This run uses the IHP SG13G2 PDK with a modified .lib file. The gates' delay, capacitance and power values were changed, so the results differ from those of the original IHP SG13G2. The other PDK files (.lef, .gds, wire RC) are unchanged.

### src/rtl/pipe_hazard_ctrl_if.sv
// -----------------------------------------------------------------------------
// pipe_hazard_ctrl_if
// Bundle of the decode/execute status signals that the hazard controller
// watches, and the stall/bubble/UART-request controls that it drives back.
//
// The master modport is the pipeline side. The slave modport is the
// controller.
//   decode  : id_read_reg1/2, id_readf1/2, id_reg1_addr/id_reg2_addr
//   execute : ex_mem_read, ex_reg_write, ex_writef, ex_write_reg,
//             ex_data_in, ex_data_out, branch_wrong
//   memory  : mem_busy
//   uart    : io_ack (in), io_req (out)
//   control : stall, bubble_ex (out)
// -----------------------------------------------------------------------------
interface pipe_hazard_ctrl_if;

   localparam int unsigned REG_AW = 5;

   logic              id_read_reg1;
   logic              id_read_reg2;
   logic              id_readf1;
   logic              id_readf2;
   logic [REG_AW-1:0] id_reg1_addr;
   logic [REG_AW-1:0] id_reg2_addr;

   logic              ex_mem_read;
   logic              ex_reg_write;
   logic              ex_writef;
   logic [REG_AW-1:0] ex_write_reg;
   logic              ex_data_in;
   logic              ex_data_out;
   logic              branch_wrong;

   logic              mem_busy;
   logic              io_ack;

   logic              stall;
   logic              bubble_ex;
   logic              io_req;

   modport master (
      output id_read_reg1, id_read_reg2, id_readf1, id_readf2,
             id_reg1_addr, id_reg2_addr,
             ex_mem_read, ex_reg_write, ex_writef, ex_write_reg,
             ex_data_in, ex_data_out, branch_wrong,
             mem_busy, io_ack,
      input  stall, bubble_ex, io_req
   );

   modport slave (
      input  id_read_reg1, id_read_reg2, id_readf1, id_readf2,
             id_reg1_addr, id_reg2_addr,
             ex_mem_read, ex_reg_write, ex_writef, ex_write_reg,
             ex_data_in, ex_data_out, branch_wrong,
             mem_busy, io_ack,
      output stall, bubble_ex, io_req
   );

endinterface

### src/rtl/pipe_hazard_ctrl.sv
// -----------------------------------------------------------------------------
// pipe_hazard_ctrl
// This block controls pipeline hazards and stalls for the RV32 integer/float
// core. It handles four cases:
//   - load-use hazards
//   - data-memory wait states
//   - UART in/out handshakes
//   - branch-mispredict abort
// It also keeps saturating performance counters.
//
// The controls are combinational from the state and the current inputs, so a
// hazard stalls the pipe in the same cycle in which it appears. The state and
// the counters are registered.
//
// Build option:
//   PIPE_IO_HANDSHAKE_EN  when defined, in/out instructions wait in IOW for
//                         io_ack. When undefined, they complete in one cycle,
//                         io_req is held at 0, io_ack is ignored and IOW is
//                         never entered.
//
// Ports:
//   clk           core clock
//   rst           synchronous active-low reset
//   bus           pipe_hazard_ctrl_if.slave (decode/execute status, stall,
//                 bubble_ex, io_req/io_ack)
//   state         current state: RUN=0, LDUSE=1, MEMW=2, IOW=3
//   stall_cycles  saturating count of cycles with stall=1
//   bubbles       saturating count of cycles with bubble_ex=1
// -----------------------------------------------------------------------------
module pipe_hazard_ctrl #(
   parameter int unsigned CNT_W = 32
) (
   input  logic                 clk,
   input  logic                 rst,
   pipe_hazard_ctrl_if.slave    bus,
   output logic [1:0]           state,
   output logic [CNT_W-1:0]     stall_cycles,
   output logic [CNT_W-1:0]     bubbles
);

   localparam int unsigned REG_AW = 5;
   localparam int unsigned ST_W   = 2;

`ifdef PIPE_IO_HANDSHAKE_EN
   localparam bit IO_EN = 1'b1;
`else
   localparam bit IO_EN = 1'b0;
`endif

   typedef enum logic [ST_W-1:0] {
      ST_RUN   = 2'd0,
      ST_LDUSE = 2'd1,
      ST_MEMW  = 2'd2,
      ST_IOW   = 2'd3
   } state_e;

   state_e             state_q;
   state_e             state_d;

   logic [CNT_W-1:0]   stall_cycles_q;
   logic [CNT_W-1:0]   stall_cycles_d;
   logic [CNT_W-1:0]   bubbles_q;
   logic [CNT_W-1:0]   bubbles_d;

   logic               src1_en_c;
   logic               src2_en_c;
   logic               src1_hit_c;
   logic               src2_hit_c;
   logic               ldhit_c;
   logic               io_start_c;
   logic               io_done_c;
   logic               stall_c;
   logic               bubble_c;
   logic               io_req_c;

   // Load-use match. A source is enabled when it reads either register file.
   // The register-file type must agree with the load destination, and
   // integer x0 never matches.
   always_comb begin
      src1_en_c  = bus.id_read_reg1 | bus.id_readf1;
      src2_en_c  = bus.id_read_reg2 | bus.id_readf2;

      src1_hit_c = src1_en_c
                 & (bus.ex_writef == bus.id_readf1)
                 & (bus.ex_write_reg == bus.id_reg1_addr)
                 & (bus.ex_writef | (bus.ex_write_reg != REG_AW'(0)));

      src2_hit_c = src2_en_c
                 & (bus.ex_writef == bus.id_readf2)
                 & (bus.ex_write_reg == bus.id_reg2_addr)
                 & (bus.ex_writef | (bus.ex_write_reg != REG_AW'(0)));

      ldhit_c    = bus.ex_mem_read & bus.ex_reg_write & (src1_hit_c | src2_hit_c);
   end

   // UART handshake qualifiers. Both are held low when the handshake is
   // compiled out.
   always_comb begin
      io_start_c = IO_EN & (bus.ex_data_in | bus.ex_data_out);
      io_done_c  = IO_EN & bus.io_ack;
   end

   // State register.
   always_ff @(posedge clk) begin
      if (!rst) begin
         state_q <= ST_RUN;
      end else begin
         state_q <= state_d;
      end
   end

   // Next state. A mispredict in RUN wins over everything else. A mem_busy
   // that arrives during LDUSE or IOW waits until the return to RUN.
   always_comb begin
      state_d = state_q;
      unique case (state_q)
         ST_RUN: begin
            if (bus.branch_wrong) begin
               state_d = ST_RUN;
            end else if (bus.mem_busy) begin
               state_d = ST_MEMW;
            end else if (io_start_c) begin
               state_d = ST_IOW;
            end else if (ldhit_c) begin
               state_d = ST_LDUSE;
            end
         end
         ST_LDUSE: begin
            state_d = ST_RUN;
         end
         ST_MEMW: begin
            if (!bus.mem_busy) begin
               state_d = ST_RUN;
            end
         end
         ST_IOW: begin
            if (io_done_c || !IO_EN) begin
               state_d = ST_RUN;
            end
         end
         default: begin
            state_d = ST_RUN;
         end
      endcase
   end

   // Output decode from the state being entered. The bubble is issued in the
   // hazard cycle itself; the LDUSE cycle that follows is clean. The cycle
   // that releases a wait (mem_busy low, or io_ack) already drops stall.
   always_comb begin
      stall_c  = 1'b0;
      bubble_c = 1'b0;
      io_req_c = 1'b0;
      if (rst) begin
         unique case (state_d)
            ST_LDUSE: begin
               stall_c  = 1'b1;
               bubble_c = 1'b1;
            end
            ST_MEMW: begin
               stall_c  = 1'b1;
            end
            ST_IOW: begin
               stall_c  = 1'b1;
               io_req_c = IO_EN;
            end
            default: begin
               stall_c  = 1'b0;
            end
         endcase
      end
   end

   // Saturating performance counters.
   always_comb begin
      stall_cycles_d = stall_cycles_q;
      bubbles_d      = bubbles_q;
      if (stall_c && (stall_cycles_q != {CNT_W{1'b1}})) begin
         stall_cycles_d = stall_cycles_q + CNT_W'(1);
      end
      if (bubble_c && (bubbles_q != {CNT_W{1'b1}})) begin
         bubbles_d = bubbles_q + CNT_W'(1);
      end
   end

   always_ff @(posedge clk) begin
      if (!rst) begin
         stall_cycles_q <= '0;
         bubbles_q      <= '0;
      end else begin
         stall_cycles_q <= stall_cycles_d;
         bubbles_q      <= bubbles_d;
      end
   end

   assign bus.stall     = stall_c;
   assign bus.bubble_ex = bubble_c;
`ifdef PIPE_IO_HANDSHAKE_EN
   assign bus.io_req    = io_req_c;
`else
   assign bus.io_req    = 1'b0 & io_req_c;
`endif

   assign state         = state_q;
   assign stall_cycles  = stall_cycles_q;
   assign bubbles       = bubbles_q;

endmodule

### src/flat_wrapper.sv
// flat-port wrapper written by rule: the top's interface ports become plain ports
module pipe_hazard_ctrl_flat 
#(
   parameter int unsigned CNT_W = 32
)
  (clk, rst, state, stall_cycles, bubbles, bus_id_read_reg1, bus_id_read_reg2, bus_id_readf1, bus_id_readf2, bus_id_reg1_addr, bus_id_reg2_addr, bus_ex_mem_read, bus_ex_reg_write, bus_ex_writef, bus_ex_write_reg, bus_ex_data_in, bus_ex_data_out, bus_branch_wrong, bus_mem_busy, bus_io_ack, bus_stall, bus_bubble_ex, bus_io_req);
  pipe_hazard_ctrl_if bus_i ();
  input  logic clk;
  input  logic rst;
  output logic [1:0] state;
  output logic [CNT_W-1:0] stall_cycles;
  output logic [CNT_W-1:0] bubbles;
  input wire logic [$bits(bus_i.id_read_reg1)-1:0] bus_id_read_reg1;
  input wire logic [$bits(bus_i.id_read_reg2)-1:0] bus_id_read_reg2;
  input wire logic [$bits(bus_i.id_readf1)-1:0] bus_id_readf1;
  input wire logic [$bits(bus_i.id_readf2)-1:0] bus_id_readf2;
  input wire logic [$bits(bus_i.id_reg1_addr)-1:0] bus_id_reg1_addr;
  input wire logic [$bits(bus_i.id_reg2_addr)-1:0] bus_id_reg2_addr;
  input wire logic [$bits(bus_i.ex_mem_read)-1:0] bus_ex_mem_read;
  input wire logic [$bits(bus_i.ex_reg_write)-1:0] bus_ex_reg_write;
  input wire logic [$bits(bus_i.ex_writef)-1:0] bus_ex_writef;
  input wire logic [$bits(bus_i.ex_write_reg)-1:0] bus_ex_write_reg;
  input wire logic [$bits(bus_i.ex_data_in)-1:0] bus_ex_data_in;
  input wire logic [$bits(bus_i.ex_data_out)-1:0] bus_ex_data_out;
  input wire logic [$bits(bus_i.branch_wrong)-1:0] bus_branch_wrong;
  input wire logic [$bits(bus_i.mem_busy)-1:0] bus_mem_busy;
  input wire logic [$bits(bus_i.io_ack)-1:0] bus_io_ack;
  output wire logic [$bits(bus_i.stall)-1:0] bus_stall;
  output wire logic [$bits(bus_i.bubble_ex)-1:0] bus_bubble_ex;
  output wire logic [$bits(bus_i.io_req)-1:0] bus_io_req;
  assign bus_i.id_read_reg1 = bus_id_read_reg1;
  assign bus_i.id_read_reg2 = bus_id_read_reg2;
  assign bus_i.id_readf1 = bus_id_readf1;
  assign bus_i.id_readf2 = bus_id_readf2;
  assign bus_i.id_reg1_addr = bus_id_reg1_addr;
  assign bus_i.id_reg2_addr = bus_id_reg2_addr;
  assign bus_i.ex_mem_read = bus_ex_mem_read;
  assign bus_i.ex_reg_write = bus_ex_reg_write;
  assign bus_i.ex_writef = bus_ex_writef;
  assign bus_i.ex_write_reg = bus_ex_write_reg;
  assign bus_i.ex_data_in = bus_ex_data_in;
  assign bus_i.ex_data_out = bus_ex_data_out;
  assign bus_i.branch_wrong = bus_branch_wrong;
  assign bus_i.mem_busy = bus_mem_busy;
  assign bus_i.io_ack = bus_io_ack;
  assign bus_stall = bus_i.stall;
  assign bus_bubble_ex = bus_i.bubble_ex;
  assign bus_io_req = bus_i.io_req;
  pipe_hazard_ctrl #(.CNT_W(CNT_W)) u_core (.clk(clk), .rst(rst), .bus(bus_i), .state(state), .stall_cycles(stall_cycles), .bubbles(bubbles));
endmodule
### config.mk
export PLATFORM = ihp-sg13g2
export DESIGN_NAME = pipe_hazard_ctrl_flat
export DESIGN_NICKNAME = d
export VERILOG_FILES = /design/src/rtl/pipe_hazard_ctrl_if.sv /design/src/rtl/pipe_hazard_ctrl.sv /design/src/flat_wrapper.sv
export SDC_FILE = /design/constraint.sdc
export NUM_CORES = 1
export LEC_CHECK = 0
export ABC_CLOCK_PERIOD_IN_PS = 1700
export BUFFER_PORTS_ARGS = -buffer_cell sg13g2_buf_2
export CAP_MARGIN = 20
export CORE_ASPECT_RATIO = 1.4
export CORE_MARGIN = 22
export CORE_UTILIZATION = 35
export DETAILED_ROUTE_END_ITERATION = 12
export GPL_TIMING_DRIVEN = 1
export LIB_FILES = /design/modified/sg13g2_stdcell_typ_1p20V_25C.lib
export PLACE_DENSITY = 0.56
export SKIP_CTS_REPAIR_TIMING = 1
export SYNTH_ARGS = -nofsm -noshare
export SYNTH_HDL_FRONTEND = slang
export SYNTH_SLANG_ARGS = --single-unit
### constraint.sdc
create_clock -name clk -period 1.7 [get_ports clk]
set_clock_uncertainty 0.2 [all_clocks]
set_input_delay 0.51 -clock clk [delete_from_list [all_inputs] [get_ports clk]]
set_output_delay 0.51 -clock clk [all_outputs]
set_load 0.01 [all_outputs]
### ihp-sg13g2_excerpts/config.mk
# Excerpt of ihp-sg13g2/config.mk
# The design's config.mk overrides what is set with ?=.
export DONT_USE_CELLS += \
sg13g2_lgcp_1 \
sg13g2_sighold \
sg13g2_slgcp_1 \
sg13g2_dfrbp_2
export MIN_ROUTING_LAYER    ?= Metal2
export MAX_ROUTING_LAYER    ?= Metal5
### ihp-sg13g2_excerpts/tech.lef
# Excerpt of ihp-sg13g2/lef/sg13g2_tech.lef
LAYER Metal2
  TYPE ROUTING ;
  DIRECTION VERTICAL ;
  PITCH 0.48 ;
  WIDTH 0.20 ;
END Metal2
LAYER Metal3
  TYPE ROUTING ;
  DIRECTION HORIZONTAL ;
  PITCH 0.42 ;
  WIDTH 0.20 ;
END Metal3
LAYER Metal4
  TYPE ROUTING ;
  DIRECTION VERTICAL ;
  PITCH 0.48 ;
  WIDTH 0.20 ;
END Metal4
LAYER Metal5
  TYPE ROUTING ;
  DIRECTION HORIZONTAL ;
  PITCH 0.42 ;
  WIDTH 0.20 ;
END Metal5
# Excerpt of ihp-sg13g2/lef/sg13g2_stdcell.lef
SITE CoreSite
  CLASS CORE ;
  SIZE 0.48 BY 3.78 ;
END CoreSite
### ihp-sg13g2_excerpts/setRC.tcl
# Excerpt of ihp-sg13g2/setRC.tcl
# Resistance in kohm and capacitance in pF, per um of wire. Final timing uses extracted values instead.
set_layer_rc -layer Metal2 -resistance 2.53519E-03 -capacitance 1.69121E-04
set_layer_rc -layer Metal3 -resistance 1.54329E-03 -capacitance 1.82832E-04
set_layer_rc -layer Metal4 -resistance 6.31424E-04 -capacitance 1.66454E-04
set_layer_rc -layer Metal5 -resistance 6.84051E-04 -capacitance 8.57431E-05
set_wire_rc -signal -resistance 2.07259E-03 -capacitance 1.73072E-04
set_wire_rc -clock -resistance 2.48603E-03 -capacitance 1.44812E-04
### ihp-sg13g2_excerpts/modified/cells.lib
/* modified .lib (not the original values) */
/* Excerpt of the modified library that the flow read. It holds, for a selection of cell families,
   the type with the most total area after synthesis of run 1. Some cells of the worst setup path
   after layout of run 1 are included. Delay tables are given for some arcs of that path, cut to the
   rows and columns near its slews and loads. Of an arc's conditions, only those that set its delay
   on the path are kept. The other tables are samples, cut to their first index points. Other cells,
   attributes and tables are omitted. */
/* /design/modified/sg13g2_stdcell_typ_1p20V_25C.lib (modified) */
library (sg13g2_stdcell_typ_1p20V_25C) {
  delay_model : table_lookup;
  capacitive_load_unit (1,pf);
  leakage_power_unit : "1pW";
  time_unit : "1ns";
  voltage_unit : "1V";
  nom_voltage : 1.2;
  power_lut_template (POWER_7x7ds1) {
    variable_1 : input_transition_time;
    variable_2 : total_output_net_capacitance;
  }
  lu_table_template (TIMING_DELAY_7x7ds1) {
    variable_1 : input_net_transition;
    variable_2 : total_output_net_capacitance;
  }
  power_lut_template (passive_POWER_7x1ds1) {
    variable_1 : input_transition_time;
  }
  cell (sg13g2_a21oi_1) {
    area : 9.072;
    cell_leakage_power : 83.5682;
    pin (Y) {
      direction : "output";
      function : "!((A1*A2)+B1)";
    }
    pin (A1) {
      direction : "input";
      capacitance : 0.00250155;
    }
    pin (A2) {
      direction : "input";
      capacitance : 0.00253108;
    }
    pin (B1) {
      direction : "input";
      capacitance : 0.00238898;
    }
  }
  cell (sg13g2_a21oi_2) {
    area : 14.5152;
    pin (Y) {
      direction : "output";
      function : "!((A1*A2)+B1)";
      timing () {
        related_pin : "A2";
        timing_sense : negative_unate;
        timing_type : combinational;
        cell_rise (TIMING_DELAY_7x7ds1) {
          index_1 ("0.0186, 0.0966");
          index_2 ("0.001, 0.0468, 0.078");
          values ( \
            "0.0316171, 0.115148, 0.171153", \
            "0.0487001, 0.135691, 0.191774" \
          );
        }
      }
    }
    pin (A1) {
      direction : "input";
      capacitance : 0.00482482;
    }
    pin (A2) {
      direction : "input";
      capacitance : 0.00504663;
    }
    pin (B1) {
      direction : "input";
      capacitance : 0.00468129;
    }
  }
  cell (sg13g2_and2_1) {
    area : 9.072;
    cell_leakage_power : 78.4377;
    pin (X) {
      direction : "output";
      function : "(A*B)";
      timing () {
        related_pin : "A";
        timing_sense : positive_unate;
        timing_type : combinational;
        cell_rise (TIMING_DELAY_7x7ds1) {
          index_1 ("0.0186, 0.0966");
          index_2 ("0.001, 0.0234");
          values ( \
            "0.0643086, 0.13103", \
            "0.0955326, 0.163198" \
          );
        }
      }
    }
    pin (A) {
      direction : "input";
      capacitance : 0.00172894;
    }
    pin (B) {
      direction : "input";
      capacitance : 0.00172456;
    }
  }
  cell (sg13g2_buf_2) {
    area : 9.072;
    pin (X) {
      direction : "output";
      function : "A";
      timing () {
        related_pin : "A";
        timing_sense : positive_unate;
        timing_type : combinational;
        cell_rise (TIMING_DELAY_7x7ds1) {
          index_1 ("0.0186, 0.0966, 0.174");
          index_2 ("0.001, 0.0468");
          values ( \
            "0.0555076, 0.12494", \
            "0.0925733, 0.163076", \
            "0.116556, 0.188525" \
          );
        }
      }
    }
    pin (A) {
      direction : "input";
      capacitance : 0.00183348;
    }
  }
  cell (sg13g2_buf_8) {
    area : 23.5872;
    cell_leakage_power : 380.98;
    pin (X) {
      direction : "output";
      function : "A";
    }
    pin (A) {
      direction : "input";
      capacitance : 0.00599605;
    }
  }
  cell (sg13g2_dfrbpq_1) {
    area : 48.9888;
    cell_leakage_power : 250.153;
    pin (Q) {
      direction : "output";
      function : "IQ";
      timing () {
        related_pin : "CLK";
        timing_sense : non_unate;
        timing_type : rising_edge;
        cell_rise (TIMING_DELAY_7x7ds1) {
          index_1 ("0.0186, 0.0966");
          index_2 ("0.001, 0.0234");
          values ( \
            "0.15006, 0.212694", \
            "0.186128, 0.249314" \
          );
        }
      }
    }
    pin (CLK) {
      direction : "input";
      capacitance : 0.00221574;
      internal_power () {
        rise_power (passive_POWER_7x1ds1) {
          index_1 ("0.0186, 0.0966, 0.174");
          values ( \
            "0.00883744, 0.0085284, 0.00854952" \
          );
        }
      }
    }
    pin (D) {
      direction : "input";
      capacitance : 0.0011357;
    }
    pin (RESET_B) {
      direction : "input";
      capacitance : 0.00406933;
    }
    ff (IQ,IQN) {
      clear : "RESET_B'";
      clocked_on : "CLK";
      next_state : "D";
    }
  }
  cell (sg13g2_inv_1) {
    area : 5.4432;
    cell_leakage_power : 23.3112;
    pin (Y) {
      direction : "output";
      function : "!(A)";
      timing () {
        related_pin : "A";
        timing_sense : negative_unate;
        timing_type : combinational;
        cell_rise (TIMING_DELAY_7x7ds1) {
          index_1 ("0.0186, 0.0966, 0.174");
          index_2 ("0.001, 0.0234, 0.039");
          values ( \
            "0.0121332, 0.0500892, 0.0756008", \
            "0.0235017, 0.0751536, 0.101682", \
            "0.029181, 0.0950077, 0.12463" \
          );
        }
      }
    }
    pin (A) {
      direction : "input";
      capacitance : 0.00232263;
    }
  }
  cell (sg13g2_mux2_1) {
    area : 18.144;
    cell_leakage_power : 137.95;
    pin (X) {
      direction : "output";
      function : "(!S*A0)+(S*A1)";
      timing () {
        related_pin : "A0";
        timing_sense : positive_unate;
        timing_type : combinational;
        cell_rise (TIMING_DELAY_7x7ds1) {
          index_1 ("0.0186, 0.0966, 0.174");
          index_2 ("0.001, 0.0234, 0.039");
          values ( \
            "0.0692086, 0.131073, 0.169959", \
            "0.100319, 0.162475, 0.201445", \
            "0.121489, 0.184428, 0.223523" \
          );
        }
      }
    }
    pin (A0) {
      direction : "input";
      capacitance : 0.00261372;
    }
    pin (A1) {
      direction : "input";
      capacitance : 0.00271153;
    }
    pin (S) {
      direction : "input";
      capacitance : 0.00474729;
    }
  }
  cell (sg13g2_nand4_1) {
    area : 10.8864;
    cell_leakage_power : 57.6902;
    pin (Y) {
      direction : "output";
      function : "!(A*B*C*D)";
      timing () {
        related_pin : "B";
        timing_sense : negative_unate;
        timing_type : combinational;
        cell_fall (TIMING_DELAY_7x7ds1) {
          index_1 ("0.0186, 0.0966, 0.174");
          index_2 ("0.001, 0.0234, 0.039");
          values ( \
            "0.039885, 0.139551, 0.208058", \
            "0.0543785, 0.157486, 0.226329", \
            "0.0647002, 0.174493, 0.243842" \
          );
        }
      }
    }
    pin (A) {
      direction : "input";
      capacitance : 0.00284232;
    }
    pin (B) {
      direction : "input";
      capacitance : 0.00298024;
    }
    pin (C) {
      direction : "input";
      capacitance : 0.00299878;
    }
    pin (D) {
      direction : "input";
      capacitance : 0.00296935;
    }
  }
  cell (sg13g2_nor2_1) {
    area : 7.2576;
    cell_leakage_power : 53.9003;
    pin (Y) {
      direction : "output";
      function : "!(A+B)";
      internal_power () {
        related_pin : "B";
        rise_power (POWER_7x7ds1) {
          index_1 ("0.0186, 0.0966");
          index_2 ("0.001, 0.0234");
          values ( \
            "0.00182498, 0.00216632", \
            "0.00175682, 0.00195938" \
          );
        }
      }
    }
    pin (A) {
      direction : "input";
      capacitance : 0.00304068;
    }
    pin (B) {
      direction : "input";
      capacitance : 0.00291906;
    }
  }
  cell (sg13g2_nor3_2) {
    area : 16.3296;
    pin (Y) {
      direction : "output";
      function : "!(A+B+C)";
      timing () {
        related_pin : "A";
        timing_sense : negative_unate;
        timing_type : combinational;
        cell_rise (TIMING_DELAY_7x7ds1) {
          index_1 ("0.0186, 0.0966");
          index_2 ("0.001, 0.0468");
          values ( \
            "0.0370048, 0.145492", \
            "0.0502919, 0.159992" \
          );
        }
      }
    }
    pin (A) {
      direction : "input";
      capacitance : 0.00575969;
    }
    pin (B) {
      direction : "input";
      capacitance : 0.0057518;
    }
    pin (C) {
      direction : "input";
      capacitance : 0.00557185;
    }
  }
  cell (sg13g2_o21ai_1) {
    area : 9.072;
    cell_leakage_power : 81.0496;
    pin (Y) {
      direction : "output";
      function : "!((A1+A2)*B1)";
      timing () {
        related_pin : "A1";
        timing_sense : negative_unate;
        timing_type : combinational;
        cell_rise (TIMING_DELAY_7x7ds1) {
          index_1 ("0.0186, 0.0966");
          index_2 ("0.001, 0.0234");
          values ( \
            "0.0501311, 0.16772", \
            "0.0715112, 0.192024" \
          );
        }
      }
    }
    pin (A1) {
      direction : "input";
      capacitance : 0.00340527;
    }
    pin (A2) {
      direction : "input";
      capacitance : 0.00337401;
    }
    pin (B1) {
      direction : "input";
      capacitance : 0.00324173;
    }
  }
  cell (sg13g2_or2_1) {
    area : 9.072;
    pin (X) {
      direction : "output";
      function : "(A+B)";
      timing () {
        related_pin : "B";
        timing_sense : positive_unate;
        timing_type : combinational;
        cell_rise (TIMING_DELAY_7x7ds1) {
          index_1 ("0.0186, 0.0966");
          index_2 ("0.001, 0.0234, 0.039");
          values ( \
            "0.0297487, 0.0671551, 0.0918504", \
            "0.0492278, 0.0870316, 0.111811" \
          );
        }
      }
    }
    pin (A) {
      direction : "input";
      capacitance : 0.0021725;
    }
    pin (B) {
      direction : "input";
      capacitance : 0.00202147;
    }
  }
  cell (sg13g2_or3_1) {
    area : 12.7008;
    cell_leakage_power : 45.1115;
    pin (X) {
      direction : "output";
      function : "(A+B+C)";
    }
    pin (A) {
      direction : "input";
      capacitance : 0.00228292;
    }
    pin (B) {
      direction : "input";
      capacitance : 0.00222431;
    }
    pin (C) {
      direction : "input";
      capacitance : 0.00211471;
    }
  }
  cell (sg13g2_tiehi) {
    area : 7.2576;
    cell_leakage_power : 38.3236;
    pin (L_HI) {
      direction : "output";
      function : "1";
    }
  }
  cell (sg13g2_xor2_1) {
    area : 14.5152;
    cell_leakage_power : 129.372;
    pin (X) {
      direction : "output";
      function : "(A^B)";
      timing () {
        related_pin : "B";
        timing_sense : positive_unate;
        timing_type : combinational;
        when : "!A";
        cell_fall (TIMING_DELAY_7x7ds1) {
          index_1 ("0.0186, 0.0966");
          index_2 ("0.001, 0.0234");
          values ( \
            "0.0534366, 0.0936382", \
            "0.0740375, 0.115192" \
          );
        }
      }
      internal_power () {
        related_pin : "B";
        rise_power (POWER_7x7ds1) {
          index_1 ("0.0186, 0.0966");
          index_2 ("0.001, 0.0234");
          values ( \
            "0.00712469, 0.00670488", \
            "0.00642598, 0.00637032" \
          );
        }
      }
    }
    pin (A) {
      direction : "input";
      capacitance : 0.00574527;
    }
    pin (B) {
      direction : "input";
      capacitance : 0.00513561;
    }
  }
}
The following results are with the modified .lib, not the original.
Use of the excerpt's cells after synthesis of run 1
Cells by type
  dfrbpq_1: count 66, total area 3233.3 um^2
  xor2_1: count 33, total area 479.0 um^2
  nor2_1: count 53, total area 384.7 um^2
  nand4_1: count 23, total area 250.4 um^2
  o21ai_1: count 26, total area 235.9 um^2
  and2_1: count 21, total area 190.5 um^2
  buf_8: count 7, total area 165.1 um^2
  a21oi_1: count 17, total area 154.2 um^2
  or3_1: count 12, total area 152.4 um^2
  mux2_1: count 7, total area 127.0 um^2
  buf_2: count 11, total area 99.8 um^2
  inv_1: count 18, total area 98.0 um^2
  or2_1: count 7, total area 63.5 um^2
  nor3_2: count 2, total area 32.7 um^2
  tiehi: count 1, total area 7.3 um^2
  other types (18): count 131, total area 1311.8 um^2
  total: count 435, total area 6985.4 um^2

Worst setup path after layout of run 1, arc by arc
Extracted parasitics: loads include the wires, and delays are computed at the effective capacitance, not at the whole load.
Launch
  path type: input -> output
  input arrival: 0.5100 ns
Arc by arc
  buf_2: timing arc A -> X, transitions fall -> fall, wire delay to the input 0.0000 ns, input transition 0.0001 ns, output load 0.0170 pF, arc delay 0.0730 ns, output arrival 0.5830 ns
  xor2_1: timing arc B -> X, transitions fall -> fall, wire delay to the input 0.0001 ns, input transition 0.0370 ns, output load 0.0109 pF, arc delay 0.0761 ns, output arrival 0.6592 ns
  nor3_2: timing arc A -> Y, transitions fall -> rise, wire delay to the input 0.0002 ns, input transition 0.0545 ns, output load 0.0044 pF, arc delay 0.0513 ns, output arrival 0.7106 ns
  nand4_1: timing arc B -> Y, transitions rise -> fall, wire delay to the input 0.0000 ns, input transition 0.0352 ns, output load 0.0107 pF, arc delay 0.0864 ns, output arrival 0.7970 ns
  a21oi_2: timing arc A2 -> Y, transitions fall -> rise, wire delay to the input 0.0002 ns, input transition 0.0851 ns, output load 0.0072 pF, arc delay 0.0579 ns, output arrival 0.8551 ns
  buf_2: timing arc A -> X, transitions rise -> rise, wire delay to the input 0.0001 ns, input transition 0.0399 ns, output load 0.0053 pF, arc delay 0.0722 ns, output arrival 0.9274 ns
  or2_1: timing arc B -> X, transitions rise -> rise, wire delay to the input 0.0000 ns, input transition 0.0236 ns, output load 0.0155 pF, arc delay 0.0550 ns, output arrival 0.9825 ns
  buf_8: timing arc A -> X, transitions rise -> rise, wire delay to the input 0.0004 ns, input transition 0.0407 ns, output load 0.0172 pF, arc delay 0.0722 ns, output arrival 1.0551 ns
End of the path
  arrival: 1.0554 ns
  required time: 0.9900 ns
  path slack: -0.0654 ns

The following results are with the modified .lib, not the original.
==> results of run 1 <==
registers in the layout (all words and copies together), names as in the netlist:
signal / flops
u_core.bubbles: 32
u_core.stall_cycles: 32
u_core.state: 2
cells in the final DEF, fill, tap and decap left out, types with 21 or more instances in the layout:
cell / count
o21ai_1: 26
nor2_1: 53
dfrbpq_1: 66
buf_1: 44
and2_1: 21
inv_1: 32
xor2_1: 33
nand4_1: 23
nand3_1: 23
buf_2: 102
tiehi: 66
kinds of logic after synthesis:
kind of cell           Yosys count  share of synthesized area (%)
buffers and inverters           61                           8.42
flip-flops                      66                           46.3
multiplexers                     7                           1.82
other                            2                          0.208
AND/OR/NAND/NOR                209                           28.0
AO/OA/AOI/OAI                   45                           5.95
XOR/XNOR                        45                           9.35
layer usage:
metal   track usage, %  wire (µm)  vias up
Metal4           0.104        273        0
Metal2            16.3       8860     1462
Metal5               0          0        -
Metal1               -          -     1842
Metal3            8.06       5710       38
cell type report:
cell class	instances	area, µm²	area share [%]
inverter	18	98.0	1.07
tie	67	486	5.32
multi-input combinational	306	3180	34.8
clock buffer	17	749	8.20
clock inverter	14	76.2	0.834
sequential	66	3230	35.4
timing repair buffer	148	1310	14.4
metrics by stage:
stage / setup TNS (ns) / instance area, µm² / cells / setup slack (ns)
after floorplan: 0 / 7480 / 500 / 0.00391
after global placement: -1.39 / 8200 / 601 / -0.111
after detailed placement: -1.67 / 8200 / 601 / -0.139
after CTS: -0.205 / 9030 / 632 / -0.117
after global routing: -0.196 / 9140 / 636 / -0.107
final: -0.103 / 9140 / 636 / -0.0654
power by group through the flow:
stage               logic, µW  registers (µW)  clock network (µW)
detailed placement       99.1            1710                   0
global route              124            1690                1910
finish                    110            1690                1800
floorplan                63.3            1700                   0
global placement         97.5            1700                   0
CTS                      99.6            1690                1840
how the worst min path moves through the flow:
stage,from,to,cells after the start
after floorplan,u_core.stall_cycles[31],u_core.stall_cycles[31],2
after global placement,u_core.bubbles[31],u_core.bubbles[31],2
after detailed placement,u_core.bubbles[31],u_core.bubbles[31],2
after CTS,u_core.stall_cycles[31],u_core.stall_cycles[31],2
after global routing,u_core.stall_cycles[31],u_core.stall_cycles[31],2
final,u_core.bubbles[31],u_core.bubbles[31],2
tightest hold or removal path, delay by kind of cell, from the launching register on:
family             cells  cell delay (ns)
DFF                    1             0.19
and+or+nand+nor        1             0.01
AOI/OAI and AO/OA      1             0.04
==> results.ini, run 1 <==
[run_status]
status = finished, violations left
violations = fanout limit, setup timing

[worst_setup_path]
crit_slowest_cell = nand4_1
crit_cells = 8
cp_common_cell = buf_2
crit_chain = buf_2 > xor2_1 > nor3_2 > nand4_1 > a21oi_2 > buf_2 > or2_1 > buf_8
cp-start-kind = primary input
crit_path_max_incr_delay_ns = 0.09
r2r-start = u_core.bubbles[13]
worst-r2r-cell-count = 9
r2r_end = u_core.bubbles[5]
cp_data_required_time_ns = 0.99
cp.arrival_ns = 1.06
crit_family = buffers and inverters
rrSetupSlack_ns = 0.25
path_buf_inv = 3
crit_type = in -> out
cp-end-kind = output pin
worstSetupEndpoint = bus_stall
cp_max_fo = 3
startpoint = bus_ex_write_reg[4]

[synthesis]
syn_inst = 435
ys_top_cells_by_count = dfrbpq_1 (66), nor2_1 (53), xor2_1 (33)
yosysTopAreaCell = dfrbpq_1
synth_most_common_cell = dfrbpq_1
ys_seq_area_share_pct = 46.3
yosysWarnings = 1
synth.top_cell.area_share_pct = 46.3
ys_ff_latch = 66
synthFlopType = dfrbpq_1
synth_area_leaders = dfrbpq_1 (46%), xor2_1 (6.9%), nor2_1 (5.5%), nand4_1 (3.6%), o21ai_1 (3.4%)
synth.avg_cell_area_um2 = 16.1
yosysUniqueCellTypes = 33
syn_area_um2 = 6990

[floorplan]
pin_count = 98
nWellTaps = 0
row_count = 44
start_util_pct = 35.3
design.core.area_um2 = 19800
dieArea_um2 = 34500
die_w_um = 163
die_h_um = 211

[global_routing]
grt_start_max_net_pins = 17
grt_pass1_wl_um = 22300
grt_pass1_vias = 3295
grt_usage_pct = 5.89
grt_overflow = 0
grt_antenna_before_repair = 0

[clock_network]
cts_buffer_depth = 2
clock_sinks = 66
clk_pin_slew_ns = 0.02
clkLatencyLatePin_ns = 0.25
cts_tree = built
h-tree-depth = 4
root_buffer = buf_8
numCtsBuffers = 17

[power]
leakage_uw = 0.456
p_switching_uw = 544
ir_drop_v = 0.0164
p_int_uw = 3050
finalPower_uw = 3600
swShare_pct = 15.1
powerDensity_nw_per_um2 = 394
sequentialPowerShare_pct = 47.0
clkPwrFrac_pct = 49.9
p_comb_share_pct = 3.0

[layout]
fin_util_pct = 46.2
area_delta_synth_final_pct = 30.8
antenna_cells = 0
fillCellCount = 1226
drive_gt1_share_pct = 20.3
nets = 653

[sta]
period_needed_ns = 1.77
slew_headroom_pct = 91.3
drv_fanout = 1
rsz0062_at_grt = yes
setup-violations-final = 2
final_hold_viol_count = 0
max_freq_ghz = 0.566
min_period_over_period_pct = 104
fin_ws_ns = -0.0654
worst_hold_slack_ns = 0.0708
drv_slew = 0
worstMarginPinSlew_ns = 0.217

[route]
drc = 0
first_pass_iters = 4
ant_nets = 0
wl_per_cell_um = 23.3
wirelength_um = 14800
drtIter0Drc = 169
via_count = 3342
viasPerCell = 5.25

[hold_path]
hold_path_class = reg -> reg

[job]
cap_violations = 0

[placed_design]
portBuffers = 93
place_hpwl_um = 11800
gp_congestion = 0.511

Note: power is estimated with default switching activity, not from simulation.
==> inputs of run 2 (changes only) <==
- CTS_BUF_LIST: default -> sg13g2_buf_8
The following results are with the modified .lib, not the original.
==> run 2 against run 1 <==
Effect of this change: the run still ends with fanout limit, setup timing unresolved; total power decreased by 19%; cell count decreased by 0.16%; die area unchanged; via count about the same; first-iteration DRC count decreased by 36%; register-to-register slack about the same; count of clock-buffer cells in the layout unchanged; clock power decreased by 39%; global-route usage about the same; sequential share of layout area increased by 1.4 points; flip-flop and latch count unchanged; utilization decreased by 1.8 points; largest cell class unchanged; largest power group is now sequential cells.
==> results.ini, run 2 (synthesized netlist as in run 1, its figures left out) <==
[power]
swShare_pct = 16.1  ; was 15.1%
p_switching_uw = 465  ; was 544 µW
ir_drop_v = 0.00554  ; was 0.0164 V
powerDensity_nw_per_um2 = 330  ; was 394 nW/µm²
leakage_uw = 0.464  ; was 0.456 µW
clkPwrFrac_pct = 37.9  ; was 49.9%
p_comb_share_pct = 3.8  ; was 3.0%
sequentialPowerShare_pct = 58.4  ; was 47.0%
p_int_uw = 2430  ; was 3050 µW

[layout]
drive_gt1_share_pct = 20.3  ; about the same
area_delta_synth_final_pct = 25.7  ; was 30.8%
final_common_cell = buf_2  ; unchanged
antenna_cells = 0  ; unchanged
instances_no_fill = 635  ; was 636
nets = 652  ; was 653
fillCellCount = 1257  ; was 1226
final_cell_mix = buf_2 (102), dfrbpq_1 (66), tiehi (66), nor2_1 (53), buf_1 (43)  ; was buf_2 (102), dfrbpq_1 (66), tiehi (66), nor2_1 (53), buf_1 (44)
fin_util_pct = 44.4  ; was 46.2%

[global_routing]
grt_usage_pct = 5.86  ; was 5.89%
grt_pass1_vias = 3287  ; was 3295
gr-usage-metal4_pct = 0.104  ; unchanged
grt_overflow = 0  ; unchanged
grtUsagemetal2_pct = 16.2  ; was 16.3%
grtUsagemetal3_pct = 8.07  ; was 8.06%
grt_pass1_wl_um = 22200  ; was 22300 µm
grt_antenna_before_repair = 0  ; unchanged
grt_start_max_net_pins = 17  ; unchanged
busiest_layer = Metal2  ; unchanged

[hold_path]
holdPathEnd = u_core.bubbles[31]  ; unchanged
min_from = u_core.bubbles[31]  ; unchanged
whs_path_depth = 2  ; unchanged
hold_path_class = reg -> reg  ; unchanged

[floorplan]
die_h_um = 211  ; unchanged
nWellTaps = 0  ; unchanged
start_util_pct = 35.3  ; unchanged
dieArea_um2 = 34500  ; unchanged
row_count = 44  ; unchanged
design.core.area_um2 = 19800  ; unchanged
pin_count = 98  ; unchanged
die_w_um = 163  ; unchanged

[worst_setup_path]
crit_path_max_incr_delay_ns = 0.09  ; about the same
cp_common_cell = buf_2  ; unchanged
r2r-start = u_core.bubbles[13]  ; unchanged
r2r_end = u_core.bubbles[5]  ; unchanged
cp_data_required_time_ns = 0.99  ; about the same
crit_chain = buf_2 > xor2_1 > nor3_2 > nand4_1 > a21oi_2 > buf_2 > or2_1 > buf_8  ; unchanged
cp-start-kind = primary input  ; unchanged
cp.arrival_ns = 1.05  ; was 1.06 ns
crit_slowest_cell = nand4_1  ; unchanged
cp_max_fo = 3  ; unchanged
rrSetupSlack_ns = 0.25  ; about the same
crit_type = in -> out  ; unchanged
worst-r2r-cell-count = 9  ; unchanged
cp-end-kind = output pin  ; unchanged

[sta]
setup-violations-final = 2  ; unchanged
fin_ws_ns = -0.0600  ; was -0.0654 ns
worstMarginPinSlew_ns = 0.214  ; was 0.217 ns
min_period_over_period_pct = 104  ; about the same
period_needed_ns = 1.76  ; was 1.77 ns
rsz0062_at_grt = yes  ; unchanged
drv_slew = 0  ; unchanged
drv_fanout = 1  ; unchanged
max_freq_ghz = 0.568  ; was 0.566 GHz
slew_headroom_pct = 91.4  ; was 91.3%
final_hold_viol_count = 0  ; unchanged

[route]
ant_nets = 0  ; unchanged
wl_per_cell_um = 23.3  ; about the same
first_pass_iters = 4  ; unchanged
viasPerCell = 5.26  ; was 5.25
wirelength_um = 14800  ; about the same
via_count = 3343  ; was 3342
drtIter0Drc = 109  ; was 169
drc = 0  ; unchanged

[run_status]
status = finished, violations left  ; unchanged
violations = fanout limit, setup timing  ; unchanged

[clock_network]
root_buffer = buf_8  ; unchanged
h-tree-depth = 4  ; unchanged
cts_buffer_depth = 2  ; unchanged
clock_sinks = 66  ; unchanged
clkLatencyLatePin_ns = 0.20  ; was 0.25 ns
numCtsBuffers = 17  ; unchanged
cts_tree = built  ; unchanged
clk_pin_slew_ns = 0.03  ; was 0.02 ns

[placed_design]
place_hpwl_um = 11800  ; unchanged
place_inst = 601  ; unchanged
portBuffers = 93  ; unchanged
place_ws_ns = -0.139  ; unchanged
gp_congestion = 0.511  ; unchanged

[job]
cap_violations = 0  ; unchanged

run 2: changes by cell type in the layout (fill, tap and decap cells not counted):
cell,change
buf_16,-16
buf_8,+16
buf_1,-1
run 2: through the flow:
step	power, µW	hold WS, ns	cell area, µm²	setup TNS (ns)
finish	2900	0.0716	8780	-0.0972
global route	3010	0.0811	8780	-0.196
CTS	2920	0.0693	8680	-0.204
detailed placement	1800	0.0621	8200	-1.67
global placement	1800	0.0550	8200	-1.39
floorplan	1770	0.0482	7480	0
run 2: how the worst max path moves through the flow:
stage                              from                     end  slack (ns)  cells past startpoint
global placement    bus_ex_write_reg[2]               bus_stall       -0.11                      8
finish              bus_ex_write_reg[4]               bus_stall       -0.06                      8
detailed placement  bus_ex_write_reg[2]  u_core.stall_cycles[7]       -0.14                     11
global route              bus_id_readf1               bus_stall       -0.11                      8
CTS                 bus_ex_write_reg[2]               bus_stall       -0.12                      8
floorplan                 bus_ex_writef               bus_stall       0.004                      7
run 2: cell type report:
cell class | instances | area [µm²] | area share, %
Sequential cell | 66 | 3230 | 36.8
Multi-Input combinational cell | 306 | 3180 | 36.2
Timing Repair Buffer | 147 | 1310 | 14.9
Tie cell | 67 | 486 | 5.54
Clock buffer | 17 | 401 | 4.57
Inverter | 18 | 98.0 | 1.12
Clock inverter | 14 | 76.2 | 0.868
run 2: power by group through the flow:
stage	combinational, µW	sequential [µW]	clock (µW)
after CTS	99.4	1690	1130
after global placement	97.5	1700	0
after global routing	124	1690	1200
final	109	1690	1100
after detailed placement	99.1	1710	0
after floorplan	63.3	1700	0
run 2: critical path, delay by kind of cell:
kind                   cells  cell delay [ns]
XOR/XNOR                   1             0.08
AND/OR/NAND/NOR            3             0.19
AO/OA/AOI/OAI              1             0.06
buffers and inverters      3             0.21
run 2: routing by layer:
metal	routed length [µm]	share of wire (%)
Metal5	0	0
Metal4	177	1.2
Metal3	5730	39
Metal2	8910	60
